### src/rtl/uart_receive.sv
// Parametrised UART receiver (data/parity/stop configurable); UART_RECEIVE_MAJORITY_EN adds 2-of-3 bit voting.
// Latency: stb one cycle after the last stop sample; stb held until rdy, frames arriving meanwhile are dropped and flagged on ovr.
module uart_receive #(
  parameter int BAUD      = 9600,
  parameter int FREQ      = 12000000,
  parameter int DATA_BITS = 8,
  parameter int PARITY    = 0,
  parameter int STOP_BITS = 1
) (
  input  logic                 clk,
  input  logic                 rst_n,
  input  logic                 rxd,
  input  logic                 rdy,
  output logic                 stb,
  output logic [DATA_BITS-1:0] dat,
  output logic                 perr,
  output logic                 ferr,
  output logic                 ovr
);
  localparam int PERIOD = FREQ / BAUD;
  localparam int HALF   = PERIOD / 2;
  localparam int CW     = $clog2(PERIOD);
  localparam logic [CW-1:0] LAST  = CW'(PERIOD - 1);
  localparam logic [3:0]    DLAST = 4'(DATA_BITS - 1);
  localparam logic          SLAST = (STOP_BITS == 2);

  typedef enum logic [2:0] {S_IDLE, S_START, S_DATA, S_PARITY, S_STOP, S_WAIT} state_t;

  state_t               state;
  logic                 s1, rs;
  logic [CW-1:0]        count;
  logic [3:0]           bidx;
  logic                 sidx;
  logic [DATA_BITS-1:0] shreg;
  logic                 perr_int, ferr_int, done;
  logic                 smp, bitv;

`ifdef UART_RECEIVE_MAJORITY_EN
  localparam logic [CW-1:0] V0  = CW'(HALF - 2);
  localparam logic [CW-1:0] V1  = CW'(HALF - 1);
  localparam logic [CW-1:0] DEC = CW'(HALF);
  logic v0, v1;

  always_ff @(posedge clk or negedge rst_n) begin
    if (!rst_n) begin
      v0 <= 1'b1;
      v1 <= 1'b1;
    end else begin
      if (count == V0) v0 <= rs;
      if (count == V1) v1 <= rs;
    end
  end

  assign smp  = (state != S_IDLE) && (state != S_WAIT) && (count == DEC);
  assign bitv = (v0 & v1) | (v0 & rs) | (v1 & rs);
`else
  assign smp  = (state != S_IDLE) && (state != S_WAIT) && (count == CW'(HALF - 1));
  assign bitv = rs;
`endif

  always_ff @(posedge clk or negedge rst_n) begin
    if (!rst_n) begin
      s1       <= 1'b1;
      rs       <= 1'b1;
      state    <= S_IDLE;
      count    <= '0;
      bidx     <= '0;
      sidx     <= 1'b0;
      shreg    <= '0;
      perr_int <= 1'b0;
      ferr_int <= 1'b0;
      done     <= 1'b0;
      stb      <= 1'b0;
      dat      <= '0;
      perr     <= 1'b0;
      ferr     <= 1'b0;
      ovr      <= 1'b0;
    end else begin
      s1   <= rxd;
      rs   <= s1;
      done <= 1'b0;

      if (state == S_IDLE || state == S_WAIT) count <= '0;
      else count <= (count == LAST) ? '0 : count + 1'b1;

      case (state)
        S_IDLE: if (!rs) state <= S_START;
        S_START: if (smp) begin
          if (bitv) begin
            state <= S_IDLE;
          end else begin
            state    <= S_DATA;
            bidx     <= '0;
            perr_int <= 1'b0;
            ferr_int <= 1'b0;
          end
        end
        S_DATA: if (smp) begin
          shreg <= {bitv, shreg[DATA_BITS-1:1]};
          bidx  <= bidx + 1'b1;
          if (bidx == DLAST) begin
            state <= (PARITY != 0) ? S_PARITY : S_STOP;
            sidx  <= 1'b0;
          end
        end
        S_PARITY: if (smp) begin
          // odd mode folds in a constant 1 so a correct frame xors to zero either way
          perr_int <= ^{shreg, bitv, (PARITY == 1)};
          state    <= S_STOP;
        end
        S_STOP: if (smp) begin
          ferr_int <= ferr_int | ~bitv;
          sidx     <= sidx + 1'b1;
          if (sidx == SLAST) begin
            done  <= 1'b1;
            state <= (ferr_int | ~bitv) ? S_WAIT : S_IDLE;
          end
        end
        S_WAIT: if (rs) state <= S_IDLE;
        default: state <= S_IDLE;
      endcase

      if (done) begin
        if (!stb || rdy) begin
          dat  <= shreg;
          perr <= perr_int;
          ferr <= ferr_int;
          stb  <= 1'b1;
          if (stb) ovr <= 1'b0;
        end else begin
          ovr <= 1'b1;
        end
      end else if (stb && rdy) begin
        stb <= 1'b0;
        ovr <= 1'b0;
      end
    end
  end
endmodule

### config.mk
export PLATFORM = asap7
export DESIGN_NAME = uart_receive
export DESIGN_NICKNAME = d
export VERILOG_FILES = /design/src/rtl/uart_receive.sv
export SDC_FILE = /design/constraint.sdc
export NUM_CORES = 1
export LEC_CHECK = 0
export ABC_AREA = 1
export BUFFER_PORTS_ARGS = -buffer_cell BUFx2_ASAP7_75t_R
export CAP_MARGIN = 20
export CORE_MARGIN = 0.75
export CORE_UTILIZATION = 50
export CORNER = WC
export DETAILED_ROUTE_END_ITERATION = 7
export PLACE_DENSITY = 0.77
export SLEW_MARGIN = 20
export SYNTH_ARGS = -nofsm -noshare
export SYNTH_HDL_FRONTEND = slang
export SYNTH_SLANG_ARGS = --single-unit
### constraint.sdc
# times in ps, capacitances in fF
create_clock -name clk -period 1150 [get_ports clk]
set_input_delay 230 -clock clk [delete_from_list [all_inputs] [get_ports clk]]
set_output_delay 230 -clock clk [all_outputs]
set_load 2 [all_outputs]
======== Yosys cells after proc, flatten, opt, wreduce, memory -nomap -nowiden ========
Index checks and enable logic that the tools add are counted.
storage, ports and cells
  register bits ........................... 44
  input bits .............................. 4
  logic and storage cells ................. 99
operators by class
  $add $sub $neg .......................... 3
  equal/unequal tests ..................... 20
  mux-type cells .......................... 36
  bitwise operators ....................... 2
  reductions and logical operators ........ 23
operators by type and width
  kind                     number
  $mux W3                  9
  $mux W11                 2
  $ne A2 B2 Y1 const B     9
  $pmux W3 S6              1
  $mux W1                  16
  $reduce_and A4 Y1        4
  $mux W4                  3
  $add A11 B1 Y11 const B  1
  $eq A11 B10 Y1 const B   1
  $eq A11 B11 Y1 const B   1
  $reduce_bool A2 Y1       5
  $reduce_xor A10 Y1       1
  $pmux W4 S2              1
  $reduce_and A2 Y1        4
  $reduce_and A8 Y1        1
  $eq A3 B2 Y1 const B     2
  $eq A3 B3 Y1 const B     2
  $ne A3 B3 Y1 const B     2
  $pmux W1 S2              3
  $add A4 B1 Y4 const B    1
  $eq A4 B3 Y1 const B     1
  $eq A3 B1 Y1 const B     1
  $logic_and A1 B1 Y1      3
  $logic_not A3 Y1         1
  other kinds (8)          9

======== Depth between registers and ports, before layout ========
Gate-level depths: netlist of run 1.
  word-level depth ........................ 6
  depth in mapped cells ................... 8
  gate-level depth less buffers ........... 8

======== Least setup slack after synthesis of run 1 ========
No wires, ideal clock.
  path type ............................... input-to-reg
  start ................................... input port rdy
  end ..................................... register dat[0]
  arrival ................................. 375.5 ps
  data required time ...................... 1115.2 ps
  slack ................................... 739.7 ps
  cell stages on the path ................. 5
  cell sequence ........................... INVx1 -> AO21x1 -> BUFx2 -> NOR2x1 -> AO21x1
between the ends
  longest elaborated chain between the ends .. 2
RTL lines
  item                                line  source
  start, declared                     13    input logic rdy,
  $logic_or A1 B1 Y1                  124   if (!stb || rdy) begin
  $reduce_and A2 Y1 (no source line)  --
  end signal, assigned                125   dat <= shreg;
  end, declared                       15    output logic [DATA_BITS-1:0] dat,
No other way between the ends.
A chain may end at the register's enable or synchronous reset.

======== Worst setup path in the final report of run 1 ========
  start ................................... register stb
  end ..................................... output port stb
RTL lines
  item                    line  source
  start, declared         14    output logic stb,
  start signal, assigned  73    stb <= 1'b0;
  start signal, assigned  128   stb <= 1'b1;
  start signal, assigned  134   stb <= 1'b0;
No word-level cell between the ends.

==> metrics.csv, run 1 <==
stage,metric,value,unit
power_and_ir_drop,sw frac,0.303,
floorplanning,# IOs,16,
worst_setup_path,r2r endpoint,shreg[0],
placement,port bufs,15,
clock_network,clock latency on the worst-skew pair,82,ps
sta,worst-margin pin slew,178,ps
power_and_ir_drop,sequential share of power,0.523,
placement,Post-DP HPWL,401,µm
hold_path,Worst Hold Class,reg -> reg,
global_route,vias in the first global route,2083,
worst_setup_path,CP endpoint kind,output port,
sta,Setup Viol. Count Final,0,
sta,Final Critical Period,490,ps
yosys,cell taking the most area after synthesis,DFFASRHQNx1,
hold_path,min-delay src,s1,
sta,Slew Limit Fails,0,
worst_setup_path,worst-path fanout max,4,
worst_setup_path,"slowest stage cell, crit path",DFFASRHQNx1,
run_status,outcome,"finished, final reports clean",
yosys,synthesized instance count,260,
sta,max_slew headroom,0.443,
cells_and_area,share of layout cells above drive strength 1,0.201,
detailed_routing,drt first-iter violations,43,
sta,final hold violation count,0,
clock_network,number of post-CTS setup repair buffers,0,
cells_and_area,ant diodes,0,
worst_setup_path,"slowest stage delay, CP",106,ps
detailed_routing,post-route antenna net violation count,0,
cells_and_area,Filler cells,402,
global_route,gr usage total,0.0691,
detailed_routing,Residual DRC,0,
clock_network,H-tree Lvls,2,
cells_and_area,P&R area growth vs syn,14.2,%
sta,setup TNS,0,ps
yosys,"Async S/R FF share, synth",1.00,
clock_network,clk root buf,BUFx2,
sta,Max Fclk,2040,MHz
yosys,top-count cell post-synth,DFFASRHQNx1,
power_and_ir_drop,internal power,30.1,µW
detailed_routing,Vias/cell,5.78,
power_and_ir_drop,Leakage Power,0.461,µW
floorplanning,die extent in x,10.1,µm
clock_network,CTS tree,done,
yosys,post-synthesis area per instance,0.142,µm²
run,max_cap viols,0,
yosys,post-synth top area share,0.452,
floorplanning,starting density of the core,0.516,
sta,setup ws final,660,ps
worst_setup_path,"Req. time, crit path",920,ps
power_and_ir_drop,Peak VDD IR,458,µV
yosys,prevailing post-synth register cell,DFFASRHQNx1,
detailed_routing,Avg WL per Cell,1.35,µm
power_and_ir_drop,Clk pwr share,0.406,
clock_network,clk buf depth,2,
sta,Final Hold Slack,66.3,ps
clock_network,CTS buffer count,5,
cells_and_area,Final nets,327,
floorplanning,Placeable Area,71.4,µm²
clock_network,total clock sinks,44,
worst_setup_path,R2R Setup Slk,716,ps
sta,crit share post-route,0.426,
placement,placed insts,376,
hold_path,WHS Path Cells,1,
detailed_routing,total number of vias,2233,
worst_setup_path,Buffers & Inverters on Critical Path,2,
power_and_ir_drop,combinational power share,0.070,
yosys,synth cell count leaders,"44 x DFFASRHQNx1, 39 x INVx1, 32 x NOR2x1",
placement,pre-CTS setup slack,644,ps
hold_path,Hold EP,bitv,
cells_and_area,Finished Layout Cells,386,
placement,RD Place Congestion,0.540,
floorplanning,num rows,31,
power_and_ir_drop,P per Cell Area,1040,nW/µm²
floorplanning,die area,102,µm²
global_route,GRT Residual Overflow,0,
power_and_ir_drop,Net Sw Power,13.3,µW
worst_setup_path,reg-to-reg critical path startpoint,state[2],
worst_setup_path,"Largest delay share family, worst path",flip-flops,
sta,RSZ-0062 raised after global routing,false,
global_route,largest net degree at the start of global routing,26,
yosys,Ys Warns,1,
floorplanning,Vert. Die Dim,10.1,µm
yosys,Netlist cell types,28,
worst_setup_path,Setup CP Type,reg -> out,
detailed_routing,TritonRoute pass-1 iters,3,
clock_network,cts hold-fix bufs,0,
sta,clk_skew,9.49,ps
worst_setup_path,startpoint type of the worst setup path,register,
clock_network,Clock transition at path regs,61,ps
worst_setup_path,CP arrival,260,ps
yosys,Post-Syn Area,36.9,µm²
clock_network,post-cts resize count,0,
yosys,register area share after synthesis,0.452,
worst_setup_path,Reg2Reg Depth,6,
detailed_routing,final WL,522,µm
yosys,Seq cells post-synth,44,
global_route,first-pass GRT wire length,908,µm
worst_setup_path,cells along the critical path,"INVx1, BUFx2",
yosys,Synth area leaders,"DFFASRHQNx1 45%, OAI21x1 8.9%, NOR2x1 7.6%",
-- layer usage --
layer	wire length, µm	global-route usage	vias to the layer above
M1	-	-	902
M3	280	0.148	74
M7	0	0	-
M5	8	0.0144	0
M4	38	0.0195	9
M2	195	0.154	1248
M6	0	0	0
-- stage by stage --
stage	utilization	power, µW	cell area [µm²]
global route	0.590	45.8	42.1
finish	0.590	43.9	42.1
detailed placement	0.577	26.8	41.2
global placement	0.577	26.8	41.2
floorplan	-	25.8	38.8
CTS	0.586	44.5	41.9
-- sequential cells by signal, indices dropped and copies added, names as in the netlist --
name	count
dat	8
shreg	8
s1	1
perr	1
ferr_int	1
ferr	1
stb	1
sidx	1
done	1
perr_int	1
count	11
ovr	1
bidx	4
bitv	1
state	3
-- power groups by stage --
stage	sequential [µW]	combinational, µW	clock [µW]
after floorplan	23.7	2.08	0
after CTS	23.0	3.07	18.4
after global routing	23.0	3.35	19.5
final	23.0	3.09	17.8
after global placement	23.8	3.02	0
after detailed placement	23.8	3.07	0
-- cell families after synthesis --
family          synth area share
simple gates               0.247
buf+inv                   0.0692
compound gates             0.182
xor+xnor                  0.0478
flops                      0.452
other cells              0.00119
-- cell type report --
cell class,instances,area [µm²],area share
inverter,43,2.00,0.0474
clock buffer,7,0.612,0.0145
tie,44,1.92,0.0457
tap,62,1.81,0.0429
timing repair buffer,18,1.40,0.0332
clock inverter,1,0.0875,0.00208
sequential,44,16.7,0.396
multi-input combinational,167,17.6,0.418
-- worst max path at each step --
stage,depth (start not counted),slack (ps),to,from
6_report,2,660,stb,stb
5_1_grt,2,642,stb,stb
4_1_cts,2,657,stb,stb
3_5_place_dp,5,644,dat[0],rdy
3_3_place_gp,5,651,dat[7],rdy
2_1_floorplan,5,740,dat[0],rdy
-- cell usage in the layout, fill, tap and decap left out --
master	count
OAI22x1	1
NAND3x1	3
INVx1	39
DFFASRHQNx1	44
NOR3x1	2
AND2x4	1
NOR2x2	4
NAND2x1	18
OAI21x1	28
INVx4	2
BUFx4f	2
OR4x2	1
BUFx8	1
XNOR2x2	3
OA21x2	3
INVx3	2
NAND2x2	6
OR3x1	3
AND4x1	1
OR4x1	1
TIEHIx1	44
AND2x2	9
AND3x1	11
AOI21x1	7
INVx2	1
BUFx2	22
XOR2x2	8
AO21x1	25
NOR2x1	32
(Power assumes the default switching activity.)
==> run 2: changes to the inputs <==
--- a/config.mk
+++ b/config.mk
@@ -12,7 +12,7 @@
 export CORE_UTILIZATION = 50
 export CORNER = WC
 export DETAILED_ROUTE_END_ITERATION = 7
-export PLACE_DENSITY = 0.77
+export PLACE_DENSITY = 0.8
 export SLEW_MARGIN = 20
 export SYNTH_ARGS = -nofsm -noshare
 export SYNTH_HDL_FRONTEND = slang
==> constraint.sdc (replaced) <==
# times in ps, capacitances in fF
create_clock -name clk -period 450 [get_ports clk]
set_input_delay 90 -clock clk [delete_from_list [all_inputs] [get_ports clk]]
set_output_delay 90 -clock clk [all_outputs]
set_load 2 [all_outputs]
==> run 2 against run 1 <==
Against the previous run: die area did not move; combinational power grew to 2.5 times the previous value; clock power grew 140%; clock skew increased by 1.2 ps; non-clock buffer count up 6; critical endpoint is now bidx[1]; cell count increased by 1.6%; core utilization increased by 0.47 points; register-to-register slack got worse by 690 ps; global-route usage fell by 0.24 points; sequential power increased to 2.5 times the previous value; worst setup slack lost 630 ps.
==> metrics.csv, run 2 (synthesis results as in run 1) <==
stage,metric,value,unit
worst_setup_path,CP endpoint kind,register,
sta,RSZ-0062 raised after global routing,false,
floorplanning,Placeable Area,71.4,µm²
power_and_ir_drop,total power,110,µW
sta,Slew Limit Fails,0,
worst_setup_path,Setup CP Type,reg -> reg,
placement,placed insts,383,
clock_network,CTS tree,done,
clock_network,H-tree Lvls,2,
power_and_ir_drop,Peak VDD IR,1060,µV
worst_setup_path,Reg2Reg Depth,7,
worst_setup_path,"slowest stage delay, CP",131,ps
run,max_cap viols,0,
clock_network,Clock transition at path regs,67,ps
worst_setup_path,reg-to-reg critical path startpoint,count[4],
cells_and_area,"commonest non-fill, non-tap cells in the layout","44 x DFFASRHQNx1, 44 x TIEHIx1, 39 x INVx1",
detailed_routing,final WL,517,µm
cells_and_area,share of layout cells above drive strength 1,0.215,
worst_setup_path,r2r endpoint,bidx[1],
power_and_ir_drop,Leakage Power,0.466,µW
detailed_routing,post-route antenna net violation count,0,
floorplanning,num rows,31,
cells_and_area,Finished Layout Cells,392,
global_route,largest net degree at the start of global routing,27,
cells_and_area,Largest register FFs,11,
worst_setup_path,"slowest stage cell, crit path",DFFASRHQNx1,
clock_network,clk root buf,BUFx2,
placement,port bufs,15,
sta,worst-margin pin slew,180,ps
detailed_routing,total number of vias,2256,
clock_network,post-cts resize count,0,
cells_and_area,Final nets,333,
sta,clk_skew,10.7,ps
floorplanning,starting density of the core,0.516,
detailed_routing,drt first-iter violations,43,
clock_network,total clock sinks,44,
sta,Setup Viol. Count Final,0,
detailed_routing,TritonRoute pass-1 iters,4,
worst_setup_path,cells along the critical path,"NOR2x2, AND2x4, NAND2x2, NOR2x2, NAND2x2, BUFx2, OAI21x1",
clock_network,clk buf depth,2,
sta,final hold violation count,0,
global_route,vias in the first global route,2056,
cells_and_area,ant diodes,0,
sta,Max Fclk,2370,MHz
power_and_ir_drop,P per Cell Area,2590,nW/µm²
run_status,outcome,"finished, final reports clean",
detailed_routing,Vias/cell,5.76,
worst_setup_path,"Req. time, crit path",504,ps
detailed_routing,Residual DRC,0,
sta,crit share post-route,0.938,
sta,setup TNS,0,ps
clock_network,clock latency on the worst-skew pair,86,ps
clock_network,CTS buffer count,5,
global_route,gr usage total,0.0667,
global_route,first-pass GRT wire length,869,µm
sta,max_slew headroom,0.439,
cells_and_area,largest registers,"count (11), dat (8), shreg (8)",
placement,Post-DP HPWL,413,µm
sta,Final Critical Period,422,ps
floorplanning,Vert. Die Dim,10.1,µm
worst_setup_path,startpoint type of the worst setup path,register,
worst_setup_path,R2R Setup Slk,28,ps
placement,RD Place Congestion,0.507,
cells_and_area,P&R area growth vs syn,15.1,%
worst_setup_path,worst-path fanout max,10,
global_route,GRT Residual Overflow,0,
floorplanning,die area,102,µm²
hold_path,Worst Hold Class,in -> async,
floorplanning,# IOs,16,
cells_and_area,register with the most flip-flops,count,
floorplanning,die extent in x,10.1,µm
detailed_routing,Avg WL per Cell,1.32,µm
worst_setup_path,CP arrival,476,ps
cells_and_area,Filler cells,388,
[run 2: worst max path at each step]
stage	startpoint	slack [ps]	depth (start not counted)	end
after global routing	count[4]	9	7	bidx[1]
after global placement	count[4]	47	7	bidx[1]
after detailed placement	count[4]	38	7	shreg[5]
after floorplan	count[0]	54	7	shreg[7]
after CTS	count[4]	26	7	bidx[1]
final	count[4]	28	7	bidx[1]
[run 2: worst max-delay path: cells and delay by family (launching register included)]
kind | cells | cell delay (ps)
simple gates | 5 | 173
flops | 1 | 131
buf+inv | 1 | 60
compound gates | 1 | 25
[run 2: metal layers]
layer | share of wire | wire, µm | vias up | global-route usage
M7 | 0 | 0 | - | 0
M6 | 0 | 0 | 0 | 0
M5 | 0.014 | 7 | 0 | 0.0144
M4 | 0.085 | 44 | 8 | 0.0199
M3 | 0.54 | 279 | 100 | 0.151
M2 | 0.36 | 184 | 1234 | 0.138
M1 | - | - | 914 | -
[run 2: through the flow]
stage,setup slack (ps),hold WS (ps),cell area (µm²),utilization
global route,9.48,14.7,42.4,0.594
floorplan,53.7,47.2,38.8,-
detailed placement,38.4,70.8,41.7,0.584
CTS,25.6,19.6,42.4,0.594
finish,28.0,18.6,42.4,0.594
global placement,46.7,67.3,41.7,0.584
[run 2: area by class of cell]
class,count,area [µm²],area share
clock buffer,5,0.365,0.00859
clock inverter,3,0.277,0.00653
inverter,43,2.00,0.0471
multi-input combinational,167,17.6,0.415
sequential,44,16.7,0.393
tap,62,1.81,0.0426
tie,44,1.92,0.0453
timing repair buffer,24,1.79,0.0423
[run 2: what timing repair did]
item                                   4_1_cts  5_1_grt
setup buffers                                0        0
endpoints found under the hold margin        1        0
setup endpoints to repair                    0        0
hold buffers                                 1        0
[run 2: where the power goes]
part	switching, µW	internal, µW	leakage (µW)
combinational	5.71	1.67	0.360
clock	31.3	12.2	0.00931
sequential	0.170	58.2	0.0974
==> run 3: changes to the inputs <==
--- a/config.mk
+++ b/config.mk
@@ -6,6 +6,7 @@
 export NUM_CORES = 1
 export LEC_CHECK = 0
 export ABC_AREA = 1
+export ABC_CLOCK_PERIOD_IN_PS = 450
 export BUFFER_PORTS_ARGS = -buffer_cell BUFx2_ASAP7_75t_R
 export CAP_MARGIN = 20
 export CORE_MARGIN = 0.75
@@ -13,6 +14,7 @@
 export CORNER = WC
 export DETAILED_ROUTE_END_ITERATION = 7
 export PLACE_DENSITY = 0.8
+export SETUP_SLACK_MARGIN = 30.0
 export SLEW_MARGIN = 20
 export SYNTH_ARGS = -nofsm -noshare
 export SYNTH_HDL_FRONTEND = slang
==> run 3 against run 2 <==
Against the previous run: sequential cell count unchanged; total power up 0.40%; core utilization up 0.84 points; global-route usage about the same; critical path type unchanged; clock power about the same; combinational power up 0.6%; largest power group unchanged.
==> metrics.csv, run 3 (synthesis results as in run 1) <==
stage,metric,value,unit
global_route,gr usage total,0.0668,
power_and_ir_drop,sw frac,0.341,
cells_and_area,fin area,43.0,µm²
cells_and_area,Final nets,340,
worst_setup_path,reg-to-reg critical path startpoint,state[0],
hold_path,Worst Hold Class,in -> async,
clock_network,clk root buf,BUFx2,
detailed_routing,final WL,529,µm
clock_network,H-tree Lvls,2,
power_and_ir_drop,Clk pwr share,0.399,
cells_and_area,P&R area growth vs syn,16.7,%
sta,worst-margin pin slew,180,ps
clock_network,clk buf depth,2,
detailed_routing,Residual DRC,0,
global_route,largest net degree at the start of global routing,27,
detailed_routing,post-route antenna net violation count,0,
run,max_cap viols,0,
detailed_routing,M3 WL,290,µm
sta,Slew Limit Fails,0,
floorplanning,starting density of the core,0.516,
clock_network,total clock sinks,44,
worst_setup_path,"slowest stage cell, crit path",DFFASRHQNx1,
detailed_routing,Avg WL per Cell,1.33,µm
global_route,first-pass GRT wire length,871,µm
cells_and_area,Largest register FFs,11,
worst_setup_path,CP endpoint kind,register,
placement,DP Area,41.7,µm²
cells_and_area,ant diodes,0,
detailed_routing,M4 WL,37,µm
worst_setup_path,worst-path fanout max,8,
detailed_routing,total number of vias,2291,
placement,port bufs,15,
cells_and_area,largest registers,"count (11), dat (8), shreg (8)",
global_route,GRT Residual Overflow,0,
sta,clk_skew,10.2,ps
cells_and_area,register with the most flip-flops,count,
floorplanning,num rows,31,
power_and_ir_drop,P per Cell Area,2560,nW/µm²
placement,pre-CTS setup slack,38.4,ps
power_and_ir_drop,combinational power share,0.071,
clock_network,CTS tree,done,
power_and_ir_drop,sequential share of power,0.530,
detailed_routing,drt first-iter violations,47,
worst_setup_path,cells along the critical path,"NAND2x1, NOR2x1, NOR2x2, NAND2x2, BUFx2, OAI21x1",
power_and_ir_drop,internal power,72.1,µW
cells_and_area,"commonest non-fill, non-tap cells in the layout","44 x DFFASRHQNx1, 44 x TIEHIx1, 39 x INVx1",
sta,max_slew headroom,0.438,
worst_setup_path,CP arrival,460,ps
sta,crit share post-route,0.887,
worst_setup_path,startpoint type of the worst setup path,register,
clock_network,Clock transition at path regs,69,ps
sta,setup ws final,50.8,ps
power_and_ir_drop,Net Sw Power,37.6,µW
worst_setup_path,"slowest stage delay, CP",126,ps
sta,Setup Viol. Count Final,0,
sta,final hold violation count,0,
sta,RSZ-0062 raised after global routing,false,
power_and_ir_drop,Leakage Power,0.483,µW
worst_setup_path,CP startpoint,state[0],
placement,Post-DP HPWL,413,µm
worst_setup_path,Setup CP Type,reg -> reg,
clock_network,clock latency on the worst-skew pair,85,ps
worst_setup_path,"Req. time, crit path",510,ps
power_and_ir_drop,Peak VDD IR,1070,µV
placement,RD Place Congestion,0.507,
detailed_routing,M2 WL,193,µm
detailed_routing,Vias/cell,5.74,
sta,Max Fclk,2500,MHz
sta,Final Critical Period,399,ps
floorplanning,Placeable Area,71.4,µm²
sta,setup TNS,0,ps
global_route,vias in the first global route,2063,
run_status,outcome,"finished, final reports clean",
floorplanning,die area,102,µm²
detailed_routing,TritonRoute pass-1 iters,2,
cells_and_area,share of layout cells above drive strength 1,0.231,
clock_network,CTS buffer count,5,
floorplanning,die extent in x,10.1,µm
floorplanning,Vert. Die Dim,10.1,µm
floorplanning,# IOs,16,
-- run 3: cell count changes in the layout (fill, tap and decap cells not counted) --
cell / change
BUFx6f: +1
BUFx3: +1
BUFx2: +5
-- run 3: final cells by class --
| type | instances | area, µm² |
|---|---|---|
| well taps | 62 | 1.81 |
| multi-input cells | 167 | 17.6 |
| clock buffers | 5 | 0.365 |
| clock inverters | 3 | 0.277 |
| repair buffers | 31 | 2.39 |
| tie cells | 44 | 1.92 |
| inverters | 43 | 2.00 |
| flip-flops and latches | 44 | 16.7 |
| fillers | 388 | 28.4 |
-- run 3: routing by layer --
metal  vias to the layer above  share of wire  global-route usage
M7                           -              0                   0
M6                           0              0                   0
M2                        1265           0.36               0.138
M3                          89           0.55               0.151
M4                           9          0.070              0.0199
M1                         928              -                   -
M5                           0          0.013              0.0144
-- run 3: final timing paths --
path	endpoint	slack, ps	depth (start not counted)
min reg2reg	bitv	69	1
min	dat[1]	20	1
max reg2reg	ferr_int	51	6
min in group clk	s1	22	2
max	ferr_int	51	6
max in group asynchronous	state[0]	288	2
-- run 3: per-stage QoR --
step           utilization  instances  hold WS, ps  power (µW)
2_1_floorplan            -        303         47.2        65.3
3_3_place_gp         0.584        383         67.3        68.0
3_5_place_dp         0.584        383         70.8        68.0
4_1_cts              0.595        393         19.6         111
5_1_grt              0.603        399         14.7         114
6_report             0.603        399         19.6         110
-- run 3: what timing repair did --
item / 4_1_cts / 5_1_grt
gates resized for setup: 0 / 1
endpoints found under the setup margin: 7 / 12
endpoints found under the hold margin: 1 / 0
hold buffers: 1 / 0
pin swaps: 0 / 2
setup buffers: 1 / 6
-- run 3: power by group through the flow --
stage | logic, µW | registers (µW) | clock network (µW)
4_1_cts | 7.67 | 58.4 | 44.5
2_1_floorplan | 4.80 | 60.5 | 0
3_5_place_dp | 7.55 | 60.5 | 0
3_3_place_gp | 7.49 | 60.5 | 0
5_1_grt | 8.39 | 58.5 | 47.0
6_report | 7.79 | 58.4 | 43.9
-- run 3: worst max-delay path, delay by kind of cell (launching register included) --
| kind | cells | cell delay (ps) |
|---|---|---|
| AOI/OAI and AO/OA | 1 | 17 |
| buffers and inverters | 1 | 44 |
| DFF | 1 | 126 |
| and+or+nand+nor | 4 | 187 |
